--- config.mk ---
export PLATFORM = asap7
export DESIGN_NAME = strobe_scheduler
export DESIGN_NICKNAME = d
export VERILOG_FILES = /design/src/rtl/strobe_sched_defs.sv /design/src/rtl/strobe.sv /design/src/rtl/strobe_scheduler.sv
export SDC_FILE = /design/constraint.sdc
export NUM_CORES = 1
export LEC_CHECK = 0
export CAP_MARGIN = 20
export CORE_ASPECT_RATIO = 0.9
export CORE_UTILIZATION = 55
export CORNER = BC
export DETAILED_ROUTE_END_ITERATION = 10
export DONT_BUFFER_PORTS = 1
export GPL_TIMING_DRIVEN = 0
export PLACE_DENSITY = 0.76
export SYNTH_ARGS = -nofsm -noshare
export SYNTH_HDL_FRONTEND = slang
export SYNTH_SLANG_ARGS = --single-unit
--- constraint.sdc ---
# times in ps, capacitances in fF
create_clock -name clk -period 190 [get_ports clk]
set_input_delay 28.5 -clock clk [delete_from_list [all_inputs] [get_ports clk]]
set_output_delay 28.5 -clock clk [all_outputs]
set_load 10 [all_outputs]
--- src/rtl/strobe_sched_defs.sv ---
// Shared definitions for the strobe scheduler.
//   state_e : scheduler FSM encodings (IDLE / START / WAIT).
//             Encoding 2'd3 is unused and recovers to IDLE.
package strobe_sched_defs;

    typedef enum logic [1:0] {
        ST_IDLE  = 2'd0,
        ST_START = 2'd1,
        ST_WAIT  = 2'd2
    } state_e;

endpackage

--- src/rtl/strobe.sv ---
// Single-channel edge detector. It turns a request level into a strobe that
// lasts one cycle.
//   clk        in  : system clock
//   reset      in  : synchronous, active-high
//   sig_in     in  : request level
//   strobe_out out : combinational, high in the same cycle the qualifying
//                    edge is seen on sig_in
// FLAG_CHANGE=0 fires on rising edges only. FLAG_CHANGE=1 fires on any toggle.
// RESET_ZERO=0 loads the live input into the history flop during reset.
// A level held high through reset then produces no strobe after release.
module strobe #(
    parameter int FLAG_CHANGE = 0,
    parameter int RESET_ZERO  = 0
) (
    input  logic clk,
    input  logic reset,
    input  logic sig_in,
    output logic strobe_out
);

    logic prev_q;
    logic prev_d;

    always_comb begin
        prev_d = sig_in;
        if (reset && (RESET_ZERO != 0)) begin
            prev_d = 1'b0;
        end
    end

    always_ff @(posedge clk) begin
        prev_q <= prev_d;
    end

    always_comb begin
        strobe_out = 1'b0;
        if (!reset) begin
            if (FLAG_CHANGE != 0) begin
                strobe_out = sig_in ^ prev_q;
            end else begin
                strobe_out = sig_in & ~prev_q;
            end
        end
    end

endmodule

--- src/rtl/strobe_scheduler.sv ---
// Round-robin scheduler. It shares one downstream processor between
// NUM_CHANNELS requesting channels.
//   clk           in  : system clock
//   reset         in  : synchronous, active-high
//   req_in        in  : per-channel request level; edges become pending jobs
//   done_in       in  : 1-cycle pulse, the processor has finished the current job
//   clear_overrun in  : clears the sticky overrun and timeout flags
//   start_out     out : 1-cycle pulse, begin the job for chan_out
//   chan_out      out : channel being serviced; holds its last value in IDLE
//   busy_out      out : high in START and WAIT
//   overrun_out   out : sticky, a request arrived while already pending
//   timeout_out   out : sticky, a job was aborted after TIMEOUT_CYCLES in WAIT
module strobe_scheduler
    import strobe_sched_defs::*;
#(
    parameter int NUM_CHANNELS   = 4,
    parameter int CHAN_BITS      = 2,
    parameter int FLAG_CHANGE    = 0,
    parameter int TIMEOUT_CYCLES = 1023,
    parameter int TIMEOUT_BITS   = 10
) (
    input  logic                    clk,
    input  logic                    reset,
    input  logic [NUM_CHANNELS-1:0] req_in,
    input  logic                    done_in,
    input  logic                    clear_overrun,
    output logic                    start_out,
    output logic [CHAN_BITS-1:0]    chan_out,
    output logic                    busy_out,
    output logic [NUM_CHANNELS-1:0] overrun_out,
    output logic                    timeout_out
);

    // Returns the first set bit of pend, scanning from last+1 and wrapping.
    // It is only used when pend is non-zero.
    function automatic logic [CHAN_BITS-1:0] rr_pick(
        input logic [NUM_CHANNELS-1:0] pend,
        input logic [CHAN_BITS-1:0]    last
    );
        logic [CHAN_BITS-1:0] pick;
        logic                 found;
        int                   idx;
        pick  = last;
        found = 1'b0;
        for (int off = 1; off <= NUM_CHANNELS; off++) begin
            idx = int'(last) + off;
            if (idx >= NUM_CHANNELS) begin
                idx = idx - NUM_CHANNELS;
            end
            if (!found && pend[idx[CHAN_BITS-1:0]]) begin
                pick  = idx[CHAN_BITS-1:0];
                found = 1'b1;
            end
        end
        return pick;
    endfunction

    // ---------------- request edge detection ----------------
    logic [NUM_CHANNELS-1:0] strobe_w;

    generate
        for (genvar i = 0; i < NUM_CHANNELS; i++) begin : g_strobe
            strobe #(
                .FLAG_CHANGE (FLAG_CHANGE),
                .RESET_ZERO  (0)
            ) u_strobe (
                .clk        (clk),
                .reset      (reset),
                .sig_in     (req_in[i]),
                .strobe_out (strobe_w[i])
            );
        end
    endgenerate

    // ---------------- state ----------------
    state_e                  state_q,   state_d;
    logic [NUM_CHANNELS-1:0] pending_q, pending_d;
    logic [NUM_CHANNELS-1:0] overrun_q, overrun_d;
    logic                    timeout_q, timeout_d;
    logic [CHAN_BITS-1:0]    chan_q,    chan_d;
    logic [CHAN_BITS-1:0]    last_q,    last_d;
    logic [TIMEOUT_BITS-1:0] cnt_q,     cnt_d;

    logic                    grant_w;
    logic [CHAN_BITS-1:0]    pick_w;
    logic                    timeout_set;

    assign pick_w  = rr_pick(pending_q, last_q);
    assign grant_w = (state_q == ST_IDLE) && (pending_q != '0);

    // ---------------- FSM next state ----------------
    always_comb begin
        state_d     = state_q;
        chan_d      = chan_q;
        last_d      = last_q;
        cnt_d       = cnt_q;
        timeout_set = 1'b0;
        case (state_q)
            ST_IDLE: begin
                // done_in is deliberately ignored here
                if (grant_w) begin
                    chan_d  = pick_w;
                    last_d  = pick_w;
                    state_d = ST_START;
                end
            end
            ST_START: begin
                if (done_in) begin
                    state_d = ST_IDLE;
                end else begin
                    state_d = ST_WAIT;
                    cnt_d   = TIMEOUT_BITS'(1);
                end
            end
            ST_WAIT: begin
                if (done_in) begin
                    state_d = ST_IDLE;
                end else if (cnt_q == TIMEOUT_BITS'(TIMEOUT_CYCLES)) begin
                    timeout_set = 1'b1;
                    state_d     = ST_IDLE;
                end else begin
                    cnt_d = cnt_q + TIMEOUT_BITS'(1);
                end
            end
            default: begin
                state_d = ST_IDLE;
            end
        endcase
    end

    // ---------------- pending / sticky flags ----------------
    // When a new strobe and a grant hit the same channel in one cycle, the
    // set wins and no overrun is flagged. New events also win over
    // clear_overrun.
    always_comb begin
        pending_d = pending_q;
        overrun_d = clear_overrun ? '0 : overrun_q;
        timeout_d = (clear_overrun ? 1'b0 : timeout_q) | timeout_set;
        if (grant_w) begin
            pending_d[pick_w] = 1'b0;
        end
        for (int i = 0; i < NUM_CHANNELS; i++) begin
            if (strobe_w[i]) begin
                if (pending_q[i] && !(grant_w && (pick_w == CHAN_BITS'(i)))) begin
                    overrun_d[i] = 1'b1;
                end
                pending_d[i] = 1'b1;
            end
        end
    end

    always_ff @(posedge clk) begin
        if (reset) begin
            state_q   <= ST_IDLE;
            pending_q <= '0;
            overrun_q <= '0;
            timeout_q <= 1'b0;
            chan_q    <= '0;
            // start one below channel 0 so that channel 0 wins first
            last_q    <= CHAN_BITS'(NUM_CHANNELS - 1);
            cnt_q     <= '0;
        end else begin
            state_q   <= state_d;
            pending_q <= pending_d;
            overrun_q <= overrun_d;
            timeout_q <= timeout_d;
            chan_q    <= chan_d;
            last_q    <= last_d;
            cnt_q     <= cnt_d;
        end
    end

    // ---------------- outputs ----------------
    assign start_out   = (state_q == ST_START);
    assign busy_out    = (state_q != ST_IDLE);
    assign chan_out    = chan_q;
    assign overrun_out = overrun_q;
    assign timeout_out = timeout_q;

endmodule
==> impl_metrics.toml, run 1 <==
[finish]
finalNetCount = 186
layout_commonest_cell = "DFFHQNx1"
area_growth_pct = 17.5
finalCoreUtilization_pct = 66.3
diodes = 0
final_cell_mix = "DFFHQNx1, INVx1, BUFx2"
final_layout_size_suffix_gt1_share_pct = 29.6

[floorplanning]
io_pins = 17
coreArea_sq_um = 35.8
die_w_microns = 8.39
fp-row-count = 21
die_area_sq_um = 65.0
dieHeight_microns = 7.75
start_util_pct = 56.4

[route]
first_pass_iters = 3
drtIter0Drc = 28
num_vias = 1465
drc = 0
routed_wire_length_per_instance_microns = 1.70
vias_per_cell = 6.63
final_antenna_net_count = 0
routed_wl_microns = 376

[clock_tree]
numCtsBuffers = 5
clk_pin_slew_worst_paths_ps = 23
cts_tree = "built"
cts-root-buf = "BUFx2"
clock-sinks = 29
clk_latency_ps = 38
htree_levels = 2
cts_buffer_depth = 2

[hold_path]
worstHoldEndpoint = "g_strobe[3].u_strobe.prev_q"
min_from = "req_in[3]"
min_delay_path_depth = 2
min_path_type = "input port to flip-flop"

[power_and_ir_drop]
power.density_mw_per_mm2 = 25200
p_total_mw = 0.598
max-vdd-ir-drop_mv = 6.50
p_leak_nw = 13.8

[setup_path]
worstReg2RegEnd = "cnt_q[2]"
arrival_ps = 215
cp-end-kind = "flip-flop"
start_kind = "flip-flop"
worst-setup-path-type = "flip-flop to flip-flop"
reg2reg_depth = 6
rr_startpoint = "cnt_q[6]"
ff2ff_setup_slack_ps = 4
required_ps = 219
crit_fanout = 10

[sta]
maxSlewHeadroom_pct = 78.2
rsz0062_at_grt = "false"
worst_pin_slew_ps = 69.9
maxSlewViolCount = 0
finalHoldViolCount = 0
finalClockSkew_ps = 3.89
setup-tns-final_ps = 0
fmax_mhz = 5380
fin_crit_ps = 186
finalCritPeriodShare_pct = 97.8
setup_viol = 0
fin_hold_ws_ps = 2.13

[global_route]
grt_overflow = 0
grt_max_degree = 11
m4_usage_pct = 3.67
grt_pass1_wl_microns = 622
grt.busiest_layer = "M2"
grt_util_all_layers_pct = 7.81
grt_pass1_vias = 1421
grt_util_m3_pct = 15.2
grtUsagem2_pct = 17.0

[logic_synthesis]
avgSynthCellArea_sq_um = 0.131
syn_inst = 154
ys_types = 27
synth_area_sq_um = 20.2
synth.ff_latch_count = 29
ys_warn_count = 1
syn_nets = 162
ys_seq_area_share_pct = 41.8

[placement]
dp_hpwl_microns = 259
port_buffers = 0
place_congestion = 0.500

[status]
status = "complete, no violations"

[run]
max_cap_viol_count = 0
-- area by class of cell --
| class | instances | area (sq um) |
|---|---|---|
| flip-flops and latches | 29 | 8.49 |
| repair buffers | 18 | 1.46 |
| clock buffers | 8 | 0.831 |
| inverters | 26 | 1.15 |
| multi-input cells | 93 | 10.1 |
| fillers | 177 | 12.1 |
| plain buffers | 5 | 0.437 |
| well taps | 42 | 1.22 |
-- what timing repair did --
item | CTS | global route
setup endpoints to repair | 5 | 4
endpoints found under the hold margin | 12 | 2
hold buffers | 10 | 2
gates resized for setup | 1 | 1
setup buffers | 3 | 3
pin swaps | 2 | 1
-- report_power, final --
part	internal [mW]	switching [mW]	leakage [nW]
logic	0.0583	0.0965	8.47
registers	0.251	0.0135	4.71
clock network	0.0958	0.0830	0.620
total	0.405	0.193	13.8
-- how the worst max path moves through the flow --
stage	depth (start not counted)	startpoint	endpoint	slack, ps
2_1_floorplan	6	state_q[0]	overrun_out[2]	0.6
5_1_grt	6	cnt_q[6]	cnt_q[2]	0.2
3_3_place_gp	6	state_q[0]	overrun_out[2]	-7
3_5_place_dp	6	state_q[0]	overrun_out[2]	-7
6_report	6	cnt_q[6]	cnt_q[2]	4
4_1_cts	6	cnt_q[3]	cnt_q[2]	0.6
-- Yosys cell counts --
| master | n | area (sq um) |
|---|---|---|
| OA21x2 | 1 | 0.102 |
| OAI21x1 | 2 | 0.233 |
| AOI221x1 | 1 | 0.204 |
| AND3x1 | 9 | 0.787 |
| NOR3x1 | 1 | 0.160 |
| DFFHQNx1 | 29 | 8.46 |
| AO32x1 | 9 | 1.05 |
| AOI21x1 | 5 | 0.583 |
| AO211x2 | 2 | 0.467 |
| NAND2x1 | 7 | 0.612 |
| OR5x1 | 1 | 0.117 |
| OR2x2 | 6 | 0.525 |
| AO21x1 | 10 | 0.875 |
| OA211x2 | 2 | 0.233 |
| AOI211x1 | 3 | 0.525 |
| INVx1 | 26 | 1.14 |
| AO22x1 | 5 | 0.656 |
| OA31x2 | 2 | 0.437 |
| BUFx2 | 4 | 0.292 |
| OR3x1 | 8 | 0.700 |
| BUFx6f | 1 | 0.146 |
| AND4x1 | 1 | 0.102 |
| OR4x1 | 5 | 0.510 |
| AO221x2 | 1 | 0.160 |
| BUFx3 | 1 | 0.0875 |
| AND2x2 | 4 | 0.350 |
| NOR2x1 | 8 | 0.700 |
-- per-layer routing --
metal | routed length, microns | up-vias
M7 | 0 | -
M6 | 0 | 0
M5 | 9 | 0
M4 | 37 | 17
M3 | 183 | 80
M2 | 145 | 779
M1 | - | 589
-- registers in the layout, summed over array words and instances (netlist names) --
name / flops
g_strobe.u_strobe.prev_q: 4
pending_q: 4
chan_out: 2
state_q: 2
overrun_out: 4
cnt_q: 10
last_q: 2
timeout_out: 1
-- worst max-delay path: stages (launching register included) --
cell and delay [ps]:
DFFHQNx1 45, OR4x1 34, NOR3x1 14, AO221x2 33, BUFx6f 19, AO21x1 13
AO32x1 18
-- per-stage QoR --
step,setup WS (ps),area [sq um],std cells
floorplan,0.622,20.3,154
global placement,-7.29,21.5,196
detailed placement,-6.65,21.5,196
CTS,0.646,23.4,217
finish,4.19,23.7,221
global route,0.172,23.7,221
-- cell families (layout without fill, tap and decap cells) --
logic type / Yosys count / count (layout) / synth area share [%]
and+or+nand+nor: 50 / 50 / 22.6
DFF: 29 / 29 / 41.8
buffers and inverters: 32 / 57 / 8.23
AOI/OAI and AO/OA: 43 / 43 / 27.3
Power figures use the tool's default switching activity.
==> inputs of run 2 (changes only) <==
Settings changed: GPL_TIMING_DRIVEN 0 to not set.
==> impl_metrics.toml, run 2 (synthesis gave the netlist of run 1 again) <==
[floorplanning]
die_w_microns = 8.39
die_area_sq_um = 65.0
coreArea_sq_um = 35.8
start_util_pct = 56.4
dieHeight_microns = 7.75
fp-row-count = 21
io_pins = 17

[run]
max_cap_viol_count = 0

[route]
drtIter0Drc = 31
num_vias = 1516
routed_wire_length_per_instance_microns = 1.61
final_antenna_net_count = 0
vias_per_cell = 6.59
drc = 0
routed_wl_microns = 371
first_pass_iters = 2

[setup_path]
required_ps = 227
worst-setup-path-type = "flip-flop to flip-flop"
arrival_ps = 223
crit_fanout = 13
reg2reg_depth = 5
rr_startpoint = "cnt_q[7]"
start_kind = "flip-flop"
ff2ff_setup_slack_ps = 4
worstReg2RegEnd = "cnt_q[1]"
cp-end-kind = "flip-flop"
cp-endpoint = "cnt_q[1]"
cp-startpoint = "cnt_q[7]"

[clock_tree]
cts_buffer_depth = 2
cts.repair.resized = 0
cts-root-buf = "BUFx2"
clk_pin_slew_worst_paths_ps = 26
numCtsBuffers = 5
cts_tree = "built"
clock-sinks = 29
clk_latency_ps = 39
htree_levels = 2

[sta]
setup_viol = 0
finalClockSkew_ps = 3.53
fmax_mhz = 5370
fin_hold_ws_ps = 2.23
worst_pin_slew_ps = 70.8
setup-tns-final_ps = 0
finalHoldViolCount = 0
finalCritPeriodShare_pct = 98.0
maxSlewViolCount = 0
rsz0062_at_grt = "false"
maxSlewHeadroom_pct = 77.9
fin_crit_ps = 186

[hold_path]
min_from = "req_in[0]"
min_path_type = "input port to flip-flop"

[placement]
placed_area_sq_um = 22.5
port_buffers = 0
dp_hpwl_microns = 266
place_congestion = 0.489

[finish]
diodes = 0
final_layout_size_suffix_gt1_share_pct = 31.9
layout_commonest_cell = "DFFHQNx1"
largest_reg_flops = 10
finalNetCount = 195
fill_cells = 191
design_area_sq_um = 24.5
regMostFlops = "cnt_q"
area_growth_pct = 21.4
final_cell_mix = "DFFHQNx1, INVx1, BUFx2"

[power_and_ir_drop]
max-vdd-ir-drop_mv = 5.18
power.density_mw_per_mm2 = 25700
p_leak_nw = 14.8

[global_route]
grt_overflow = 0
grt_max_degree = 16
grt_pass1_vias = 1444
grt_util_all_layers_pct = 7.55
grt_pass1_wl_microns = 616

[status]
status = "complete, no violations"
run 2: layer usage:
metal,GRT usage [%],wire (microns),up-vias
M7,0,0,-
M6,0,0,0
M5,2.39,9,0
M4,3.41,52,18
M3,14.0,172,104
M2,17.4,137,787
M1,-,-,607
run 2: final cells by class:
type	instances	area [sq um]	share of cell area [%]
Inverter	26	1.14	4.63
Sequential cell	29	8.47	34.5
Clock buffer	6	0.802	3.27
Timing Repair Buffer	32	2.58	10.5
Multi-Input combinational cell	93	10.1	41.4
Tap cell	42	1.22	4.99
Clock inverter	2	0.175	0.713
run 2: critical path, stage by stage (launching register included):
cell	delay, ps
DFFHQNx1	42
OR4x1	34
NOR3x1	13
AO221x2	43
NOR2x1	23
AO32x1	29
run 2: timing repair:
item | CTS | global route
endpoints found under the setup margin | 0 | 2
endpoints found under the hold margin | 18 | 2
setup buffers | 0 | 0
hold buffers | 13 | 2
run 2: worst min path at each step:
stage / endpoint / cells after the start
6_report: g_strobe[0].u_strobe.prev_q / 2
3_3_place_gp: g_strobe[1].u_strobe.prev_q / 0
2_1_floorplan: g_strobe[0].u_strobe.prev_q / 0
3_5_place_dp: g_strobe[3].u_strobe.prev_q / 0
5_1_grt: g_strobe[0].u_strobe.prev_q / 2
4_1_cts: pending_q[2] / 2
run 2: metrics by stage:
step | util [%] | std cells | setup slack [ps] | total power [mW]
floorplan | - | 154 | 0.622 | 0.406
global placement | 62.7 | 207 | 7.06 | 0.420
detailed placement | 62.7 | 207 | 2.76 | 0.422
CTS | 68.1 | 228 | 5.90 | 0.629
global route | 68.5 | 230 | 0.534 | 0.645
finish | 68.5 | 230 | 3.84 | 0.630
run 2: report_power, final:
group / internal [mW] / switching, mW / total (mW)
Sequential: 0.251 / 0.0147 / 0.266
Clock: 0.112 / 0.0954 / 0.208
Combinational: 0.0625 / 0.0936 / 0.156
==> inputs of run 3 (changes only) <==
Settings changed: ABC_AREA set to 1, PLACE_DENSITY 0.76 to 0.77, SYNTH_HIERARCHICAL set to 1, SYNTH_MINIMUM_KEEP_SIZE set to 0.
==> impl_metrics.toml, run 3 <==
[finish]
final_layout_size_suffix_gt1_share_pct = 34.8
diodes = 0
final_cells = 318
largest_reg_flops = 10
final_cell_mix = "INVx1, DFFHQNx1, OAI21x1"
regMostFlops = "cnt_q"
fill_cells = 259
finalCoreUtilization_pct = 70.2
area_growth_pct = 21.3
regArea_sq_um = 8.46
finalNetCount = 277
design_area_sq_um = 33.9
layout_commonest_cell = "INVx1"
multi_input_area_sq_um = 17.2

[logic_synthesis]
syn_nets = 234
synth_largest_area_cell = "DFFHQNx1"
synthFlopType = "DFFHQNx1"
syn_inst = 226
ys_warn_count = 36
ys_seq_area_share_pct = 30.3
synth.ff_latch_count = 29
async_flop_share_pct = 0
synth_area_sq_um = 27.9
avgSynthCellArea_sq_um = 0.124
synthTopCellsByArea = "DFFHQNx1, OAI21x1, NOR2x1"
yosys.area.top_type_share_pct = 30.3
synthTopCellsByCount = "INVx1, NOR2x1, DFFHQNx1"
ys_types = 28
yosysMostFrequentCell = "INVx1"

[setup_path]
rr_startpoint = "last_q[1]"
ff2ff_setup_slack_ps = -14
start_kind = "flip-flop"
arrival_ps = 231
worst-setup-path-type = "flip-flop to flip-flop"
required_ps = 217
cp-end-kind = "flip-flop"
crit_fanout = 5
worstReg2RegEnd = "pending_q[0]"
reg2reg_depth = 9

[route]
wl_m4_microns = 36
routed_wire_length_per_instance_microns = 1.32
drtIter0Drc = 34
routed_wl_microns = 421
routed.top_layer = "M5"
final_antenna_net_count = 0
wl_m2_microns = 192
vias_per_cell = 5.79
num_vias = 1842
drc = 0
first_pass_iters = 3
m3_length_microns = 183

[clock_tree]
cts_buffer_depth = 2
ctsHoldBuffers = 14
clk_pin_slew_worst_paths_ps = 21
clk_latency_ps = 37
cts-root-buf = "BUFx2"
clock-sinks = 29
numCtsBuffers = 5
cts_tree = "built"
htree_levels = 2

[power_and_ir_drop]
p_total_mw = 0.750
p_leak_nw = 22.5
switching_share_pct = 37.1
power.density_mw_per_mm2 = 22100
intPower_mw = 0.472
p_clk_share_pct = 25.9
seq_power_share_pct = 34.6
max-vdd-ir-drop_mv = 6.00
power.switching_mw = 0.278
pwr-share-comb_pct = 39.5

[sta]
setup_viol = 11
fin_hold_ws_ps = -14.5
rsz0062_at_grt = "true"
setup-tns-final_ps = -121
finalHoldViolCount = 18
maxSlewViolCount = 0
finalClockSkew_ps = 3.09
fmax_mhz = 4900
finalCritPeriodShare_pct = 107
fin_ws_ps = -14.1
worst_pin_slew_ps = 87.4
fin_crit_ps = 204
maxSlewHeadroom_pct = 72.7

[floorplanning]
start_util_pct = 57.8
dieHeight_microns = 8.76
die_w_microns = 9.51
fp-row-count = 24
io_pins = 17
coreArea_sq_um = 48.3
die_area_sq_um = 83.3

[run]
max_cap_viol_count = 0

[placement]
dp_hpwl_microns = 325
place_ws_ps = -16.2
port_buffers = 0
place_congestion = 0.532
place_inst = 292
placed_area_sq_um = 31.3

[status]
violations = "hold timing, setup timing"
status = "finished with violations"

[hold_path]
min_path_type = "input port to flip-flop"
min_from = "reset"
worstHoldEndpoint = "overrun_out[3]"
min_delay_path_depth = 1

[global_route]
grt_overflow = 0
grt_pass1_vias = 1664
grt_pass1_wl_microns = 710
grt_util_all_layers_pct = 6.64
grt_max_degree = 26
[run 3: cell families (layout without fill, tap and decap cells)]
logic type      Yosys count  in the layout  share of synthesized area, %
simple gates             83             83                          32.2
compound gates           59             59                          24.0
buf+inv                  49             93                          10.1
flops                    29             29                          30.3
xor+xnor                  6              6                          3.50
[run 3: timing repair]
item | 4_1_cts | 5_1_grt
endpoints found under the setup margin | 11 | 23
resized for setup | 0 | 6
pin swaps | 7 | 14
hold endpoints to repair | 24 | 18
setup buffers | 1 | 3
[run 3: area by class of cell]
cell class	instances	area share (%)
Sequential cell	29	24.9
Tap cell	48	4.13
Inverter	42	5.98
Clock buffer	8	2.67
Timing Repair Buffer	43	11.5
Multi-Input combinational cell	148	50.8
[run 3: worst max-delay path, stage by stage (launching register included)]
cell      delay, ps
DFFHQNx1         44
BUFx6f           17
XNOR2x2          29
OAI21x1           9
NAND2x2          12
AOI21x1          18
NOR2x1           16
OAI21x1          25
OAI21x1          12
AOI21x1           9
[run 3: layer usage]
layer	global-route usage, %	vias up
M4	2.80	9
M7	0	-
M6	0	0
M2	16.4	976
M5	1.85	0
M3	11.6	64
M1	-	793
[run 3: worst max-delay path by stage]
stage                   start              to  slack [ps]  depth (start not counted)
finish              last_q[1]    pending_q[0]         -14                          9
CTS                 last_q[0]  overrun_out[0]         -12                         12
global placement    last_q[0]  overrun_out[2]         -14                         12
detailed placement  last_q[0]  overrun_out[2]         -16                         12
global route        last_q[0]  overrun_out[2]         -20                         10
floorplan           last_q[0]     chan_out[0]         -12                          9
[run 3: power by group through the flow]
stage          sequential, mW  clock, mW  combinational, mW
2_1_floorplan           0.268          0              0.236
3_3_place_gp            0.268          0              0.277
3_5_place_dp            0.268          0              0.277
4_1_cts                 0.259      0.198              0.287
5_1_grt                 0.260      0.205              0.307
6_report                0.260      0.194              0.297
